==> src/rtl/cache_req_arb_pkg.sv <==
// Shared types and the round-robin helper used by the cache request arbiter.
package cache_arb_pkg;

  // Widest requester vector the round-robin helper handles.
  localparam int RR_MAX_REQ = 32;

  typedef enum logic [1:0] {
    IDLE,
    ISSUE,
    WAIT_DONE
  } arb_state_t;

  // First set bit of mask at or after ptr, wrapping at n; one-hot result, zero if mask is empty.
  function automatic logic [RR_MAX_REQ-1:0] rr_onehot(input logic [RR_MAX_REQ-1:0] mask,
                                                     input int unsigned ptr,
                                                     input int unsigned n);
    logic [RR_MAX_REQ-1:0] grant;
    logic                  found;
    int unsigned           idx;
    grant = '0;
    found = 1'b0;
    for (int unsigned i = 0; i < RR_MAX_REQ; i++) begin
      idx = ptr + i;
      if (idx >= n) idx = idx - n;
      if ((i < n) && !found && mask[idx[4:0]]) begin
        grant[idx[4:0]] = 1'b1;
        found           = 1'b1;
      end
    end
    return grant;
  endfunction

endpackage

==> src/rtl/cache_req_arb_if.sv <==
// Requester-side and main-FSM-side signals of the cache request arbiter.
interface cache_req_arb_if #(
  parameter int N_REQ = 2,
  parameter int PKT_W = 64,
  parameter int IDW   = (N_REQ > 1) ? $clog2(N_REQ) : 1
);

  logic [N_REQ-1:0]       req_valid_i;
  logic [N_REQ*PKT_W-1:0] req_pkt_i;
  logic [N_REQ-1:0]       req_urgent_i;
  logic [N_REQ-1:0]       req_ready_o;
  logic                   pkt_valid_o;
  logic [PKT_W-1:0]       pkt_data_o;
  logic                   pkt_ready_i;
  logic                   done_i;
  logic                   rsp_valid_o;
  logic [IDW-1:0]         rsp_id_o;
  logic                   busy_o;
  logic                   err_o;

  // Arbiter side.
  modport slave (
    input  req_valid_i, req_pkt_i, req_urgent_i, pkt_ready_i, done_i,
    output req_ready_o, pkt_valid_o, pkt_data_o, rsp_valid_o, rsp_id_o, busy_o, err_o
  );

  // Requesters plus main FSM side.
  modport master (
    output req_valid_i, req_pkt_i, req_urgent_i, pkt_ready_i, done_i,
    input  req_ready_o, pkt_valid_o, pkt_data_o, rsp_valid_o, rsp_id_o, busy_o, err_o
  );

endinterface

==> src/rtl/cache_req_arb_rr_pick.sv <==
// Combinational round-robin picker: one-hot grant, encoded id and any-request flag.
module cache_rr_pick
  import cache_arb_pkg::*;
#(
  parameter int N_REQ = 2,
  parameter int IDW   = 1
) (
  input  logic [N_REQ-1:0] mask_i,
  input  logic [IDW-1:0]   ptr_i,
  output logic [N_REQ-1:0] grant_o,
  output logic [IDW-1:0]   id_o,
  output logic             any_o
);

  logic [RR_MAX_REQ-1:0] mask_ext;

  // Widen the mask to the helper width and pick the first requester at or after ptr_i.
  always_comb begin
    mask_ext                = '0;
    mask_ext[N_REQ-1:0]     = mask_i;
    grant_o                 = N_REQ'(rr_onehot(mask_ext, 32'(ptr_i), N_REQ));
  end

  // Encode the one-hot grant into a requester id.
  always_comb begin
    id_o = '0;
    for (int k = 0; k < N_REQ; k++) begin
      if (grant_o[k]) id_o = IDW'(k);
    end
  end

  assign any_o = |mask_i;

endmodule

==> src/rtl/cache_req_arb.sv <==
// Arbitrates N requesters onto the cache main FSM packet port, one transaction at a time.
// Priority: starved requesters, then urgent, then plain; round-robin within each class.
module cache_req_arb
  import cache_arb_pkg::*;
#(
  parameter int N_REQ      = 2,
  parameter int PKT_W      = 64,
  parameter int STARVE_MAX = 8
) (
  input  logic            aclk_i,
  input  logic            arstn_i,
  cache_req_arb_if.slave  bus
);

  localparam int IDW   = (N_REQ > 1) ? $clog2(N_REQ) : 1;
  localparam int AGE_W = $clog2(STARVE_MAX + 1);
  localparam logic [AGE_W-1:0] AGE_MAX = AGE_W'(STARVE_MAX);
  localparam logic [IDW-1:0]   ID_LAST = IDW'(N_REQ - 1);

  arb_state_t       state_q, state_d;
  logic [IDW-1:0]   rr_ptr_q, rr_ptr_d;
  logic [AGE_W-1:0] age_q [N_REQ];
  logic [AGE_W-1:0] age_d [N_REQ];
  logic [PKT_W-1:0] pkt_q, pkt_d;
  logic [IDW-1:0]   id_q, id_d;
  logic             rsp_valid_q, rsp_valid_d;
  logic [IDW-1:0]   rsp_id_q, rsp_id_d;
  logic             err_q, err_d;

  logic [N_REQ-1:0] starved_mask, urgent_mask, plain_mask;
  logic [N_REQ-1:0] starved_grant, urgent_grant, plain_grant;
  logic [IDW-1:0]   starved_id, urgent_id, plain_id;
  logic             starved_any, urgent_any, plain_any;
  logic [N_REQ-1:0] win_grant;
  logic [IDW-1:0]   win_id;
  logic [N_REQ-1:0] ready;
  logic             accept, complete;

  // Class masks; a starved requester must still be asserting valid to be picked.
  always_comb begin
    for (int k = 0; k < N_REQ; k++) begin
      starved_mask[k] = bus.req_valid_i[k] && (age_q[k] == AGE_MAX);
    end
    urgent_mask = bus.req_valid_i & bus.req_urgent_i;
    plain_mask  = bus.req_valid_i;
  end

  cache_rr_pick #(.N_REQ(N_REQ), .IDW(IDW)) u_pick_starved (
    .mask_i  (starved_mask),
    .ptr_i   (rr_ptr_q),
    .grant_o (starved_grant),
    .id_o    (starved_id),
    .any_o   (starved_any)
  );

  cache_rr_pick #(.N_REQ(N_REQ), .IDW(IDW)) u_pick_urgent (
    .mask_i  (urgent_mask),
    .ptr_i   (rr_ptr_q),
    .grant_o (urgent_grant),
    .id_o    (urgent_id),
    .any_o   (urgent_any)
  );

  cache_rr_pick #(.N_REQ(N_REQ), .IDW(IDW)) u_pick_plain (
    .mask_i  (plain_mask),
    .ptr_i   (rr_ptr_q),
    .grant_o (plain_grant),
    .id_o    (plain_id),
    .any_o   (plain_any)
  );

  // Highest non-empty class wins.
  always_comb begin
    win_grant = plain_grant;
    win_id    = plain_id;
    if (starved_any) begin
      win_grant = starved_grant;
      win_id    = starved_id;
    end else if (urgent_any) begin
      win_grant = urgent_grant;
      win_id    = urgent_id;
    end
  end

  // FSM next state, accept/complete strobes and sticky error.
  always_comb begin
    state_d  = state_q;
    accept   = 1'b0;
    complete = 1'b0;
    err_d    = err_q;
    unique case (state_q)
      IDLE: begin
        if (plain_any) begin
          accept  = 1'b1;
          state_d = ISSUE;
        end
        if (bus.done_i) err_d = 1'b1;
      end
      ISSUE: begin
        if (bus.pkt_ready_i) begin
          if (bus.done_i) begin
            complete = 1'b1;
            state_d  = IDLE;
          end else begin
            state_d  = WAIT_DONE;
          end
        end
      end
      WAIT_DONE: begin
        if (bus.done_i) begin
          complete = 1'b1;
          state_d  = IDLE;
        end
      end
      default: state_d = IDLE;
    endcase
  end

  assign ready = (state_q == IDLE) ? win_grant : '0;

  // Packet/id capture on accept, response and round-robin pointer update on completion.
  always_comb begin
    pkt_d       = pkt_q;
    id_d        = id_q;
    rsp_valid_d = complete;
    rsp_id_d    = rsp_id_q;
    rr_ptr_d    = rr_ptr_q;
    if (accept) begin
      pkt_d = bus.req_pkt_i[int'(win_id)*PKT_W +: PKT_W];
      id_d  = win_id;
    end
    if (complete) begin
      rsp_id_d = id_q;
      rr_ptr_d = (id_q == ID_LAST) ? '0 : id_q + IDW'(1);
    end
  end

  // Per-requester waiting age, saturating; cleared on accept or when valid drops.
  always_comb begin
    for (int k = 0; k < N_REQ; k++) begin
      age_d[k] = age_q[k];
      if (!bus.req_valid_i[k] || ready[k]) begin
        age_d[k] = '0;
      end else if (age_q[k] != AGE_MAX) begin
        age_d[k] = age_q[k] + AGE_W'(1);
      end
    end
  end

  // Control state registers.
  always_ff @(posedge aclk_i) begin
    if (!arstn_i) begin
      state_q     <= IDLE;
      rr_ptr_q    <= '0;
      rsp_valid_q <= 1'b0;
      err_q       <= 1'b0;
      for (int k = 0; k < N_REQ; k++) age_q[k] <= '0;
    end else begin
      state_q     <= state_d;
      rr_ptr_q    <= rr_ptr_d;
      rsp_valid_q <= rsp_valid_d;
      err_q       <= err_d;
      for (int k = 0; k < N_REQ; k++) age_q[k] <= age_d[k];
    end
  end

  // Captured packet and ids; cleared by reset so outputs read zero afterwards.
  always_ff @(posedge aclk_i) begin
    if (!arstn_i) begin
      pkt_q    <= '0;
      id_q     <= '0;
      rsp_id_q <= '0;
    end else begin
      pkt_q    <= pkt_d;
      id_q     <= id_d;
      rsp_id_q <= rsp_id_d;
    end
  end

  assign bus.req_ready_o = ready;
  assign bus.pkt_valid_o = (state_q == ISSUE);
  assign bus.pkt_data_o  = pkt_q;
  assign bus.rsp_valid_o = rsp_valid_q;
  assign bus.rsp_id_o    = rsp_id_q;
  assign bus.busy_o      = (state_q != IDLE);
  assign bus.err_o       = err_q;

endmodule

==> src/flat_wrapper.sv <==
// flat-port wrapper written by rule: the top's interface ports become plain ports
module cache_req_arb_flat import cache_arb_pkg::*;
#(
  parameter int N_REQ      = 2,
  parameter int PKT_W      = 64,
  parameter int STARVE_MAX = 8
)
  (aclk_i, arstn_i, bus_req_valid_i, bus_req_pkt_i, bus_req_urgent_i, bus_pkt_ready_i, bus_done_i, bus_req_ready_o, bus_pkt_valid_o, bus_pkt_data_o, bus_rsp_valid_o, bus_rsp_id_o, bus_busy_o, bus_err_o);
  cache_req_arb_if #(.N_REQ(N_REQ), .PKT_W(PKT_W), .IDW((1))) bus_i ();
  input  logic aclk_i;
  input  logic arstn_i;
  input wire logic [$bits(bus_i.req_valid_i)-1:0] bus_req_valid_i;
  input wire logic [$bits(bus_i.req_pkt_i)-1:0] bus_req_pkt_i;
  input wire logic [$bits(bus_i.req_urgent_i)-1:0] bus_req_urgent_i;
  input wire logic [$bits(bus_i.pkt_ready_i)-1:0] bus_pkt_ready_i;
  input wire logic [$bits(bus_i.done_i)-1:0] bus_done_i;
  output wire logic [$bits(bus_i.req_ready_o)-1:0] bus_req_ready_o;
  output wire logic [$bits(bus_i.pkt_valid_o)-1:0] bus_pkt_valid_o;
  output wire logic [$bits(bus_i.pkt_data_o)-1:0] bus_pkt_data_o;
  output wire logic [$bits(bus_i.rsp_valid_o)-1:0] bus_rsp_valid_o;
  output wire logic [$bits(bus_i.rsp_id_o)-1:0] bus_rsp_id_o;
  output wire logic [$bits(bus_i.busy_o)-1:0] bus_busy_o;
  output wire logic [$bits(bus_i.err_o)-1:0] bus_err_o;
  assign bus_i.req_valid_i = bus_req_valid_i;
  assign bus_i.req_pkt_i = bus_req_pkt_i;
  assign bus_i.req_urgent_i = bus_req_urgent_i;
  assign bus_i.pkt_ready_i = bus_pkt_ready_i;
  assign bus_i.done_i = bus_done_i;
  assign bus_req_ready_o = bus_i.req_ready_o;
  assign bus_pkt_valid_o = bus_i.pkt_valid_o;
  assign bus_pkt_data_o = bus_i.pkt_data_o;
  assign bus_rsp_valid_o = bus_i.rsp_valid_o;
  assign bus_rsp_id_o = bus_i.rsp_id_o;
  assign bus_busy_o = bus_i.busy_o;
  assign bus_err_o = bus_i.err_o;
  cache_req_arb #(.N_REQ(N_REQ), .PKT_W(PKT_W), .STARVE_MAX(STARVE_MAX)) u_core (.aclk_i(aclk_i), .arstn_i(arstn_i), .bus(bus_i));
endmodule
==> config.mk <==
export PLATFORM = ihp-sg13g2
export DESIGN_NAME = cache_req_arb_flat
export DESIGN_NICKNAME = d
export VERILOG_FILES = /design/src/rtl/cache_req_arb_pkg.sv /design/src/rtl/cache_req_arb_if.sv /design/src/rtl/cache_req_arb_rr_pick.sv /design/src/rtl/cache_req_arb.sv /design/src/flat_wrapper.sv
export SDC_FILE = /design/constraint.sdc
export NUM_CORES = 1
export LEC_CHECK = 0
export BUFFER_PORTS_ARGS = -buffer_cell sg13g2_buf_1
export CAP_MARGIN = 30
export CORE_MARGIN = 20
export CORE_UTILIZATION = 55
export DETAILED_ROUTE_END_ITERATION = 12
export PLACE_DENSITY = 0.86
export SLEW_MARGIN = 20
export SYNTH_ARGS = -nofsm -noshare
export SYNTH_HDL_FRONTEND = slang
export SYNTH_SLANG_ARGS = --single-unit
==> constraint.sdc <==
create_clock -name aclk_i -period 1.9 [get_ports aclk_i]
set_input_delay 0.19 -clock aclk_i [delete_from_list [all_inputs] [get_ports aclk_i]]
set_output_delay 0.19 -clock aclk_i [all_outputs]
set_load 0.05 [all_outputs]
==> flow_metrics.tcl, run 1 <==
set metrics [dict create \
    max-slew-margin-rel 0.876 \
    cts_buffers 17 \
    die-area_sq_um 30700 \
    dpl.cell_count 782 \
    power.leakage_nw 434 \
    synth_cell_types 30 \
    worstPathArrival_ps 1530 \
    metal4WireLength_microns 846 \
    drv_fanout 1 \
    syn_avg_cell_area_sq_um 21.7 \
    power_w 0.00458 \
    tns_ps 0 \
    skew_ps 5.21 \
    initial_utilization 0.564 \
    worstMarginPinSlew_ps 311 \
    cts_max_path_buffers 2 \
    vias 4813 \
    route.detailed.drc 0 \
    antenna_cells 0 \
    ios 207 \
    path_cells "nor4_2, a22oi_1, buf_1, nor3_2, buf_1" \
    grt_max_degree 17 \
    die_x_microns 175 \
    ant_nets 0 \
    drt_first_pass_iters 4 \
    finalNonFillerCells 801 \
    tap_cells 0 \
    seq_area_frac_synth 0.385 \
    critPathCaptureType "output port" \
    multi_input_area_sq_um 4750 \
    critPathKind "reg2out" \
    status "finished, violations left" \
    hold_path.class "in2reg" \
    finalCriticalPeriod_ps 1720 \
    p_switching_w 0.00122 \
    wl_per_cell_microns 29.3 \
    ys_seq_elements 79 \
    violations "max-fanout violations" \
    synth_area_sq_um 10100 \
    rsz0062_at_grt "no" \
    drive_above_1_share 0.242 \
    drv_cap 0 \
    dr_wl_metal3_microns 9690 \
    ys.warnings.count 1 \
    grt_overflow 0 \
    antenna_found_initial 0 \
    synth_cells 464 \
    worst_ep_required_time_ps 1710 \
    worst_ir_drop_vdd_uv 6110 \
    worstReg2RegEnd "u_core.bus.pkt_data_o[28]" \
    cts_tree "built" \
    power_frac_seq 0.549 \
    syn_to_final_growth_pct 17.9 \
    hold_ws_ps 77.6 \
    clkPwrFrac 0.235 \
    clockRootBuffer "buf_4" \
    setup_slack_ps 184 \
    metal2Wirelength_microns 12900 \
    cts_max_level 4 \
    path_clk_slew_ps 30 \
    whs_path_depth 3 \
    final_cell_mix "290 x buf_1, 112 x nor4_2, 79 x dfrbpq_1, 79 x tiehi, 66 x o21ai_1" \
    rows 35 \
    hold_viol 0 \
    worstRegToRegCells 6 \
    hpwl_microns 19700 \
    worstHoldStart "bus_pkt_ready_i" \
    core_area_sq_um 17800 \
    drt-total-wl_microns 23500 \
    pre_cts_slack_ps 358 \
    crit_buf_inv 2 \
    report.final.slew_viol_count 0 \
    startpoint_type "flop" \
    vias_per_cell 6.01 \
    finalCritPeriodShare 0.903 \
    grt_pass1_wl_microns 35900 \
    cts.sink_count 79 \
    powerDensity_nw_per_um2 386 \
    cp_common_cell "buf_1" \
    setup_violations 0 \
    fin_nets 938 \
    r2r_slack_ps 460 \
    port_buffers 206 \
    p_int_w 0.00337 \
    cts_setup_buffers 0 \
    path_max_fanout 7 \
    critPathSlowestCell "buf_1" \
    p_sw_frac 0.265 \
    whs_endpoint "u_core.state_q[0]" \
    cpLargestDelayFamily "buffers and inverters" \
    combPwrFrac 0.216 \
    drtIter0Drc 324 \
    layout_commonest_cell "buf_1" \
    r2r_start "u_core.age_q[0][4]" \
    track_usage 0.103 \
    regArea_sq_um 3870 \
    num-fill-cells 880 \
    insertion_delay_ps 330 \
    max_freq_mhz 583 \
    gp_congestion 0.594 \
    max_stage_delay_ps 270 \
    die_h_microns 175 \
    grt_pass1_vias 5001 \
]
[per-stage QoR]
stage	util	cell area [sq um]
global route	0.665	11900
floorplan	-	10600
CTS	0.665	11900
finish	0.665	11900
global placement	0.642	11500
detailed placement	0.642	11500
[cells in the mapped netlist]
cell,n,area share
nor4_1,18,0.019
nor2b_2,1,0.0013
buf_1,9,0.0065
nor2b_1,5,0.0045
o21ai_1,66,0.060
buf_4,10,0.014
and4_1,4,0.0058
nor2_2,1,0.0011
inv_1,8,0.0043
buf_8,20,0.047
and3_2,1,0.0013
nor3_1,19,0.017
nor3_2,51,0.083
buf_2,8,0.0072
tiehi,1,0.00072
nor2_1,4,0.0029
nand4_1,2,0.0022
a21oi_1,7,0.0063
nor4_2,112,0.24
dfrbpq_1,79,0.38
and3_1,1,0.0013
xor2_1,2,0.0029
nand2b_1,3,0.0027
mux2_1,1,0.0018
buf_16,14,0.063
a22oi_1,3,0.0032
nand2_1,5,0.0036
xnor2_1,4,0.0058
and2_1,2,0.0018
nand3_1,3,0.0027
[worst min-delay path: stages]
cell and delay (ps):
buf_1 60, nand2b_1 70, a21oi_1 50
[registers in the layout (all words and copies together), names as in the netlist]
name	cells
u_core.bus.pkt_data_o	64
u_core.age_q	8
u_core.rr_ptr_q	1
u_core.bus.err_o	1
u_core.state_q	2
u_core.bus.rsp_valid_o	1
u_core.bus.rsp_id_o	1
u_core.id_q	1
[metal layers]
layer / GRT usage / share of wire
Metal5: 0 / 0.00021
Metal4: 0.00118 / 0.036
Metal3: 0.149 / 0.41
Metal2: 0.278 / 0.55
[power by group through the flow]
stage | Clock, W | Sequential, W | Combinational (W)
finish | 0.00107 | 0.00252 | 0.000991
global placement | 0 | 0.00253 | 0.000961
global route | 0.00116 | 0.00253 | 0.00106
floorplan | 0 | 0.00277 | 0.000561
CTS | 0.00110 | 0.00252 | 0.000990
detailed placement | 0 | 0.00254 | 0.000985
[worst max-delay path by stage]
| stage | startpoint | endpoint | slack [ps] | cells after the start |
|---|---|---|---|---|
| floorplan | bus_req_valid_i[0] | u_core.age_q[0][5] | 610 | 8 |
| global placement | bus_req_valid_i[0] | u_core.bus.pkt_data_o[10] | 450 | 8 |
| detailed placement | bus_req_valid_i[0] | u_core.bus.pkt_data_o[35] | 360 | 8 |
| CTS | u_core.age_q[0][4] | bus_req_ready_o[1] | 170 | 5 |
| global route | u_core.age_q[0][5] | bus_req_ready_o[1] | 60 | 5 |
| finish | u_core.age_q[0][4] | bus_req_ready_o[1] | 180 | 5 |
[timing repair]
item                                   4_1_cts  5_1_grt
hold buffers                                 1        0
endpoints found under the hold margin        1        0
gates resized for setup                      0        0
[area by class of cell]
class	count	area share
multi-input cells	315	0.400
flip-flops and latches	79	0.326
repair buffers	302	0.188
tie cells	79	0.0483
clock buffers	17	0.0330
inverters	8	0.00367
clock inverters	1	0.000459
[cells by family after synthesis]
logic type	share of synthesized area
other cells	0.000721
xor+xnor	0.00865
simple gates	0.393
buf+inv	0.142
mux	0.00180
flops	0.385
compound gates	0.0690
No activity file was read; power rests on OpenSTA's default activity.
==> inputs of run 2 (changes only) <==
--- a/config.mk
+++ b/config.mk
@@ -9,6 +9,7 @@
 export CAP_MARGIN = 30
 export CORE_MARGIN = 20
 export CORE_UTILIZATION = 55
+export CTS_BUF_LIST = sg13g2_buf_4 sg13g2_buf_8 sg13g2_buf_16
 export DETAILED_ROUTE_END_ITERATION = 12
 export PLACE_DENSITY = 0.86
 export SLEW_MARGIN = 20
==> flow_metrics.tcl, run 2 (synthesis results as in run 1) <==
set metrics [dict create \
    worst_ep_required_time_ps 2240 \
    violations "max-fanout violations" \
    grt_max_degree 17 \
    worstRegToRegCells 8 \
    powerDensity_nw_per_um2 394 \
    hold_path.class "in2reg" \
    cts_max_level 4 \
    ios 207 \
    grt_pass1_vias 5583 \
    grt_use_metal2 0.322 \
    drtIter0Drc 427 \
    rows 35 \
    worst_ir_drop_vdd_uv 3850 \
    cts_tree "built" \
    skew_ps 9.34 \
    grt_util_metal4 0.00841 \
    max_freq_mhz 540 \
    finalCritPeriodShare 0.975 \
    die-area_sq_um 30700 \
    track_usage 0.117 \
    worstPathArrival_ps 2190 \
    clockRootBuffer "buf_4" \
    path_clk_slew_ps 40 \
    cts.sink_count 79 \
    critPathKind "reg2reg" \
    drv_cap 0 \
    wl_per_cell_microns 30.0 \
    regArea_sq_um 3870 \
    critPathCaptureType "flop" \
    whs_endpoint "u_core.bus.pkt_data_o[11]" \
    gp_congestion 0.594 \
    syn_to_final_growth_pct 41.1 \
    largest_reg_flops 64 \
    power_w 0.00559 \
    fin_nets 1059 \
    power.leakage_nw 358 \
    drt_first_pass_iters 4 \
    cts_setup_buffers 0 \
    multi_input_area_sq_um 4750 \
    tap_cells 0 \
    grt_overflow 0 \
    setup_violations 0 \
    finalCriticalPeriod_ps 1850 \
    antenna_cells 0 \
    worstReg2RegEnd "u_core.bus.pkt_data_o[28]" \
    insertion_delay_ps 460 \
    layout_commonest_cell "buf_1" \
    drive_above_1_share 0.217 \
    hpwl_microns 19700 \
    vias_per_cell 5.93 \
    r2r_slack_ps 50 \
    final_cell_mix "285 x buf_1, 122 x dlygate4sd3_1, 112 x nor4_2" \
    path_cells "nor2b_2, nand4_1, and3_2, buf_4, buf_1, nor4_2, nor3_2, dlygate4sd3_1" \
    cts_buffers 17 \
    r2r_start "u_core.age_q[0][0]" \
    report.final.slew_viol_count 0 \
    hold_viol 0 \
    num-fill-cells 645 \
    status "finished, violations left" \
    hold_ws_ps 11.6 \
    max_stage_delay_ps 400 \
    worstHoldStart "bus_req_pkt_i[75]" \
    initial_utilization 0.564 \
    grt-busiest-layer "Metal2" \
    route.detailed.drc 0 \
    cts_max_path_buffers 2 \
    core_area_sq_um 17800 \
    grtUsagemetal3 0.158 \
    max-slew-margin-rel 0.870 \
    vias 5464 \
    die_h_microns 175 \
    grt_pass1_wl_microns 40700 \
    ant_nets 0 \
    critPathSlowestCell "dlygate4sd3_1" \
    whs_path_depth 3 \
    drv_fanout 1 \
    port_buffers 206 \
    worstMarginPinSlew_ps 327 \
    final_util 0.796 \
    startpoint_type "flop" \
    die_x_microns 175 \
    antenna_found_initial 0 \
    path_max_fanout 8 \
    drt-total-wl_microns 27600 \
]
-- run 2: through the flow --
stage	worst slack [ps]	instances	cell area, sq um	TNS (ps)
after floorplan	610	542	10600	0
after global placement	448	782	11500	0
after global routing	-28.9	922	14200	-35.0
after CTS	53.9	901	13800	0
after detailed placement	358	782	11500	0
final	48.2	922	14200	0
-- run 2: cell type report --
class | count | share of cell area
Timing Repair Buffer | 423 | 0.297
Inverter | 8 | 0.00307
Multi-Input combinational cell | 315 | 0.335
Clock buffer | 17 | 0.0521
Sequential cell | 79 | 0.273
Tie cell | 79 | 0.0404
Clock inverter | 1 | 0.000383
-- run 2: report_power, final --
group          switching, W  internal, W
Combinational      0.000763     0.000473
Sequential        0.0000691      0.00245
Clock              0.000547      0.00129
Total               0.00138      0.00421
-- run 2: how the worst max path moves through the flow --
stage,slack (ps),to,cells after the start,from
after CTS,50,bus_req_ready_o[1],5,u_core.age_q[0][4]
after floorplan,610,u_core.age_q[0][5],8,bus_req_valid_i[0]
after global routing,-30,u_core.bus.pkt_data_o[28],8,u_core.age_q[0][1]
after global placement,450,u_core.bus.pkt_data_o[10],8,bus_req_valid_i[0]
final,50,u_core.bus.pkt_data_o[28],8,u_core.age_q[0][0]
after detailed placement,360,u_core.bus.pkt_data_o[35],8,bus_req_valid_i[0]
-- run 2: metal layers --
| layer | wire (microns) | part of all wire | up-vias |
|---|---|---|---|
| Metal1 | - | - | 2679 |
| Metal5 | 0 | 0 | - |
| Metal4 | 1720 | 0.062 | 0 |
| Metal2 | 15200 | 0.55 | 2548 |
| Metal3 | 10700 | 0.39 | 237 |
-- run 2: what timing repair did --
| item | in CTS | in global routing |
|---|---|---|
| endpoints found under the setup margin | 0 | 14 |
| hold buffers | 101 | 21 |
| resized for setup | 0 | 6 |
| hold endpoints to repair | 61 | 16 |
-- run 2: critical path, delay by kind of cell (launching register included) --
kind,cells,cell delay (ps)
flip-flops,1,240
buffers and inverters,3,730
AND/OR/NAND/NOR,5,770
==> inputs of run 3 (changes only) <==
--- a/config.mk
+++ b/config.mk
@@ -7,12 +7,14 @@
 export LEC_CHECK = 0
 export BUFFER_PORTS_ARGS = -buffer_cell sg13g2_buf_1
 export CAP_MARGIN = 30
+export CORE_ASPECT_RATIO = 1.5
 export CORE_MARGIN = 20
-export CORE_UTILIZATION = 55
+export CORE_UTILIZATION = 53
 export CTS_BUF_LIST = sg13g2_buf_4 sg13g2_buf_8 sg13g2_buf_16
 export DETAILED_ROUTE_END_ITERATION = 12
-export PLACE_DENSITY = 0.86
+export PLACE_DENSITY = 0.87
 export SLEW_MARGIN = 20
 export SYNTH_ARGS = -nofsm -noshare
 export SYNTH_HDL_FRONTEND = slang
+export SYNTH_HIERARCHICAL = 1
 export SYNTH_SLANG_ARGS = --single-unit
==> flow_metrics.tcl, run 3 <==
set metrics [dict create \
    status "finished, violations left" \
    violations "max-fanout violations" \
    netlist_top_cells_area "dfrbpq_1 50%, mux2_1 15%, a21o_1 11%" \
    seq_area_frac_synth 0.497 \
    max-slew-margin-rel 0.876 \
    fin_nets 830 \
    drv_cap 0 \
    placed_area_sq_um 9640 \
    skew_ps 6.57 \
    finalCritPeriodShare 0.928 \
    rows 38 \
    worstMarginPinSlew_ps 310 \
    syn_to_final_growth_pct 33.7 \
    syn_avg_cell_area_sq_um 20.4 \
    worstPathArrival_ps 1940 \
    cts.sink_count 79 \
    highest_layer "Metal4" \
    path_max_fanout 8 \
    vias_per_cell 5.16 \
    synth_top_area_share 0.497 \
    synth_ff_type "dfrbpq_1" \
    synth_cells 381 \
    whs_endpoint "u_core/bus.err_o" \
    layout_commonest_cell "buf_1" \
    antenna_found_initial 0 \
    synth_area_sq_um 7790 \
    hpwl_microns 15900 \
    grt_pass1_wl_microns 27600 \
    metal4WireLength_microns 658 \
    critPathKind "reg2reg" \
    final_cell_mix "237 x buf_1, 79 x dfrbpq_1, 79 x tiehi" \
    synth_common_cells "79 x dfrbpq_1, 73 x and2_1, 66 x a21o_1" \
    die_x_microns 139 \
    clockRootBuffer "buf_8" \
    hold_buffers 0 \
    die-area_sq_um 26200 \
    grt_max_degree 17 \
    report.final.slew_viol_count 0 \
    worstReg2RegEnd "u_core/bus.pkt_data_o[24]" \
    power.leakage_nw 301 \
    dr_wl_metal3_microns 6710 \
    max_freq_mhz 567 \
    postLayoutCellArea_sq_um 10400 \
    core_area_sq_um 14100 \
    cts_tree "built" \
    synth.most_common_cell "dfrbpq_1" \
    gp_congestion 0.621 \
    initial_utilization 0.551 \
    tap_cells 0 \
    drive_above_1_share 0.0476 \
    largest_reg_flops 64 \
    startpoint_type "flop" \
    whs_path_depth 3 \
    ant_nets 0 \
    path_clk_slew_ps 30 \
    synth_cell_types 27 \
    track_usage 0.0973 \
    drt_first_pass_iters 4 \
    insertion_delay_ps 300 \
    metal2Wirelength_microns 11500 \
    cts_max_level 4 \
    critPathCaptureType "flop" \
    ios 207 \
    r2r_start "u_core/age_q[0][0]" \
    tns_ps 0 \
    setup_violations 0 \
    antenna_cells 0 \
    cts_buffers 17 \
    vias 3574 \
    grt_overflow 0 \
    powerDensity_nw_per_um2 478 \
    port_buffers 206 \
    ys_seq_elements 79 \
    worst_ir_drop_vdd_uv 6910 \
    drt-total-wl_microns 18900 \
    r2r_slack_ps 140 \
    num-fill-cells 642 \
    cts_max_path_buffers 2 \
    rsz0062_at_grt "no" \
    finalCriticalPeriod_ps 1760 \
    hold_viol 0 \
    worstHoldStart "bus_done_i" \
    die_h_microns 188 \
    worst_ep_required_time_ps 2080 \
    wl_per_cell_microns 27.2 \
    yosys.area.top_type "dfrbpq_1" \
    hold_path.class "in2reg" \
    drtIter0Drc 196 \
    route.detailed.drc 0 \
    ys.warnings.count 7 \
    grt_pass1_vias 3760 \
    drv_fanout 1 \
    worstRegToRegCells 10 \
]
-- run 3: cell count changes after synthesis, moves of 51 or more --
cell / before / now
nor4_2: 112 / 0
mux2_1: 1 / 65
o21ai_1: 66 / 1
and2_1: 2 / 73
nor3_2: 51 / 0
a21o_1: 0 / 66
-- run 3: cells by family (layout without fill, tap and decap cells) --
logic type	count (synthesis)	count (layout)	share of synthesized area
DFF	79	79	0.497
and+or+nand+nor	112	112	0.128
muxes	72	72	0.169
xor gates and xnor gates	6	6	0.0112
buffers and inverters	36	270	0.0752
other	1	79	0.000932
AOI/OAI and AO/OA	75	75	0.118
-- run 3: how the worst max path moves through the flow --
| stage | start | to | cells after the start |
|---|---|---|---|
| floorplan | u_core/age_q[0][0] | u_core/bus.pkt_data_o[24] | 11 |
| finish | u_core/age_q[0][0] | u_core/bus.pkt_data_o[24] | 10 |
| global route | u_core/age_q[0][4] | u_core/bus.pkt_data_o[33] | 9 |
| global placement | bus_req_valid_i[1] | u_core/bus.pkt_data_o[11] | 10 |
| CTS | u_core/age_q[0][4] | u_core/bus.pkt_data_o[24] | 9 |
| detailed placement | bus_req_valid_i[1] | u_core/bus.pkt_data_o[24] | 10 |
-- run 3: final cells by class --
cell class | instances | area [sq um] | area share
clock buffers | 17 | 749 | 0.0719
clock inverters | 1 | 5.44 | 0.000523
inverters | 10 | 56.2 | 0.00540
multi-input cells | 265 | 3350 | 0.321
flip-flops and latches | 79 | 3870 | 0.372
tie cells | 79 | 573 | 0.0550
repair buffers | 242 | 1810 | 0.174
-- run 3: critical path: stages, from the launching register on --
cell and delay, ps:
dfrbpq_1 210, nand2b_1 160, nor4_2 190, nand2b_1 90, and2_1 90, nand2b_1 80, o21ai_1 110, buf_8 140
buf_1 220, mux2_1 230, a21o_1 130
-- run 3: per-layer routing --
layer	vias to the layer above	GRT usage
Metal3	89	0.121
Metal5	-	0
Metal2	1579	0.284
Metal1	1906	-
Metal4	0	0.00474
-- run 3: power breakdown --
part           internal, W  total, W  switching, W
Clock              0.00126   0.00178      0.000519
Sequential         0.00242   0.00247     0.0000446
Combinational     0.000286  0.000737      0.000451
Total              0.00397   0.00498       0.00102
-- run 3: repair_timing --
action                                  4_1_cts  5_1_grt
setup buffers                                 0        0
endpoints found under the setup margin        0       27
resized for setup                             0        2
-- run 3: through the flow --
stage	total power (W)	std cells	hold slack, ps	setup slack [ps]	util
6_report	0.00498	693	95.9	137	0.737
2_1_floorplan	0.00305	459	270	503	-
5_1_grt	0.00512	693	94.3	72.3	0.737
3_5_place_dp	0.00322	675	287	14.5	0.682
4_1_cts	0.00501	693	81.7	88.9	0.735
3_3_place_gp	0.00320	674	272	117	0.682
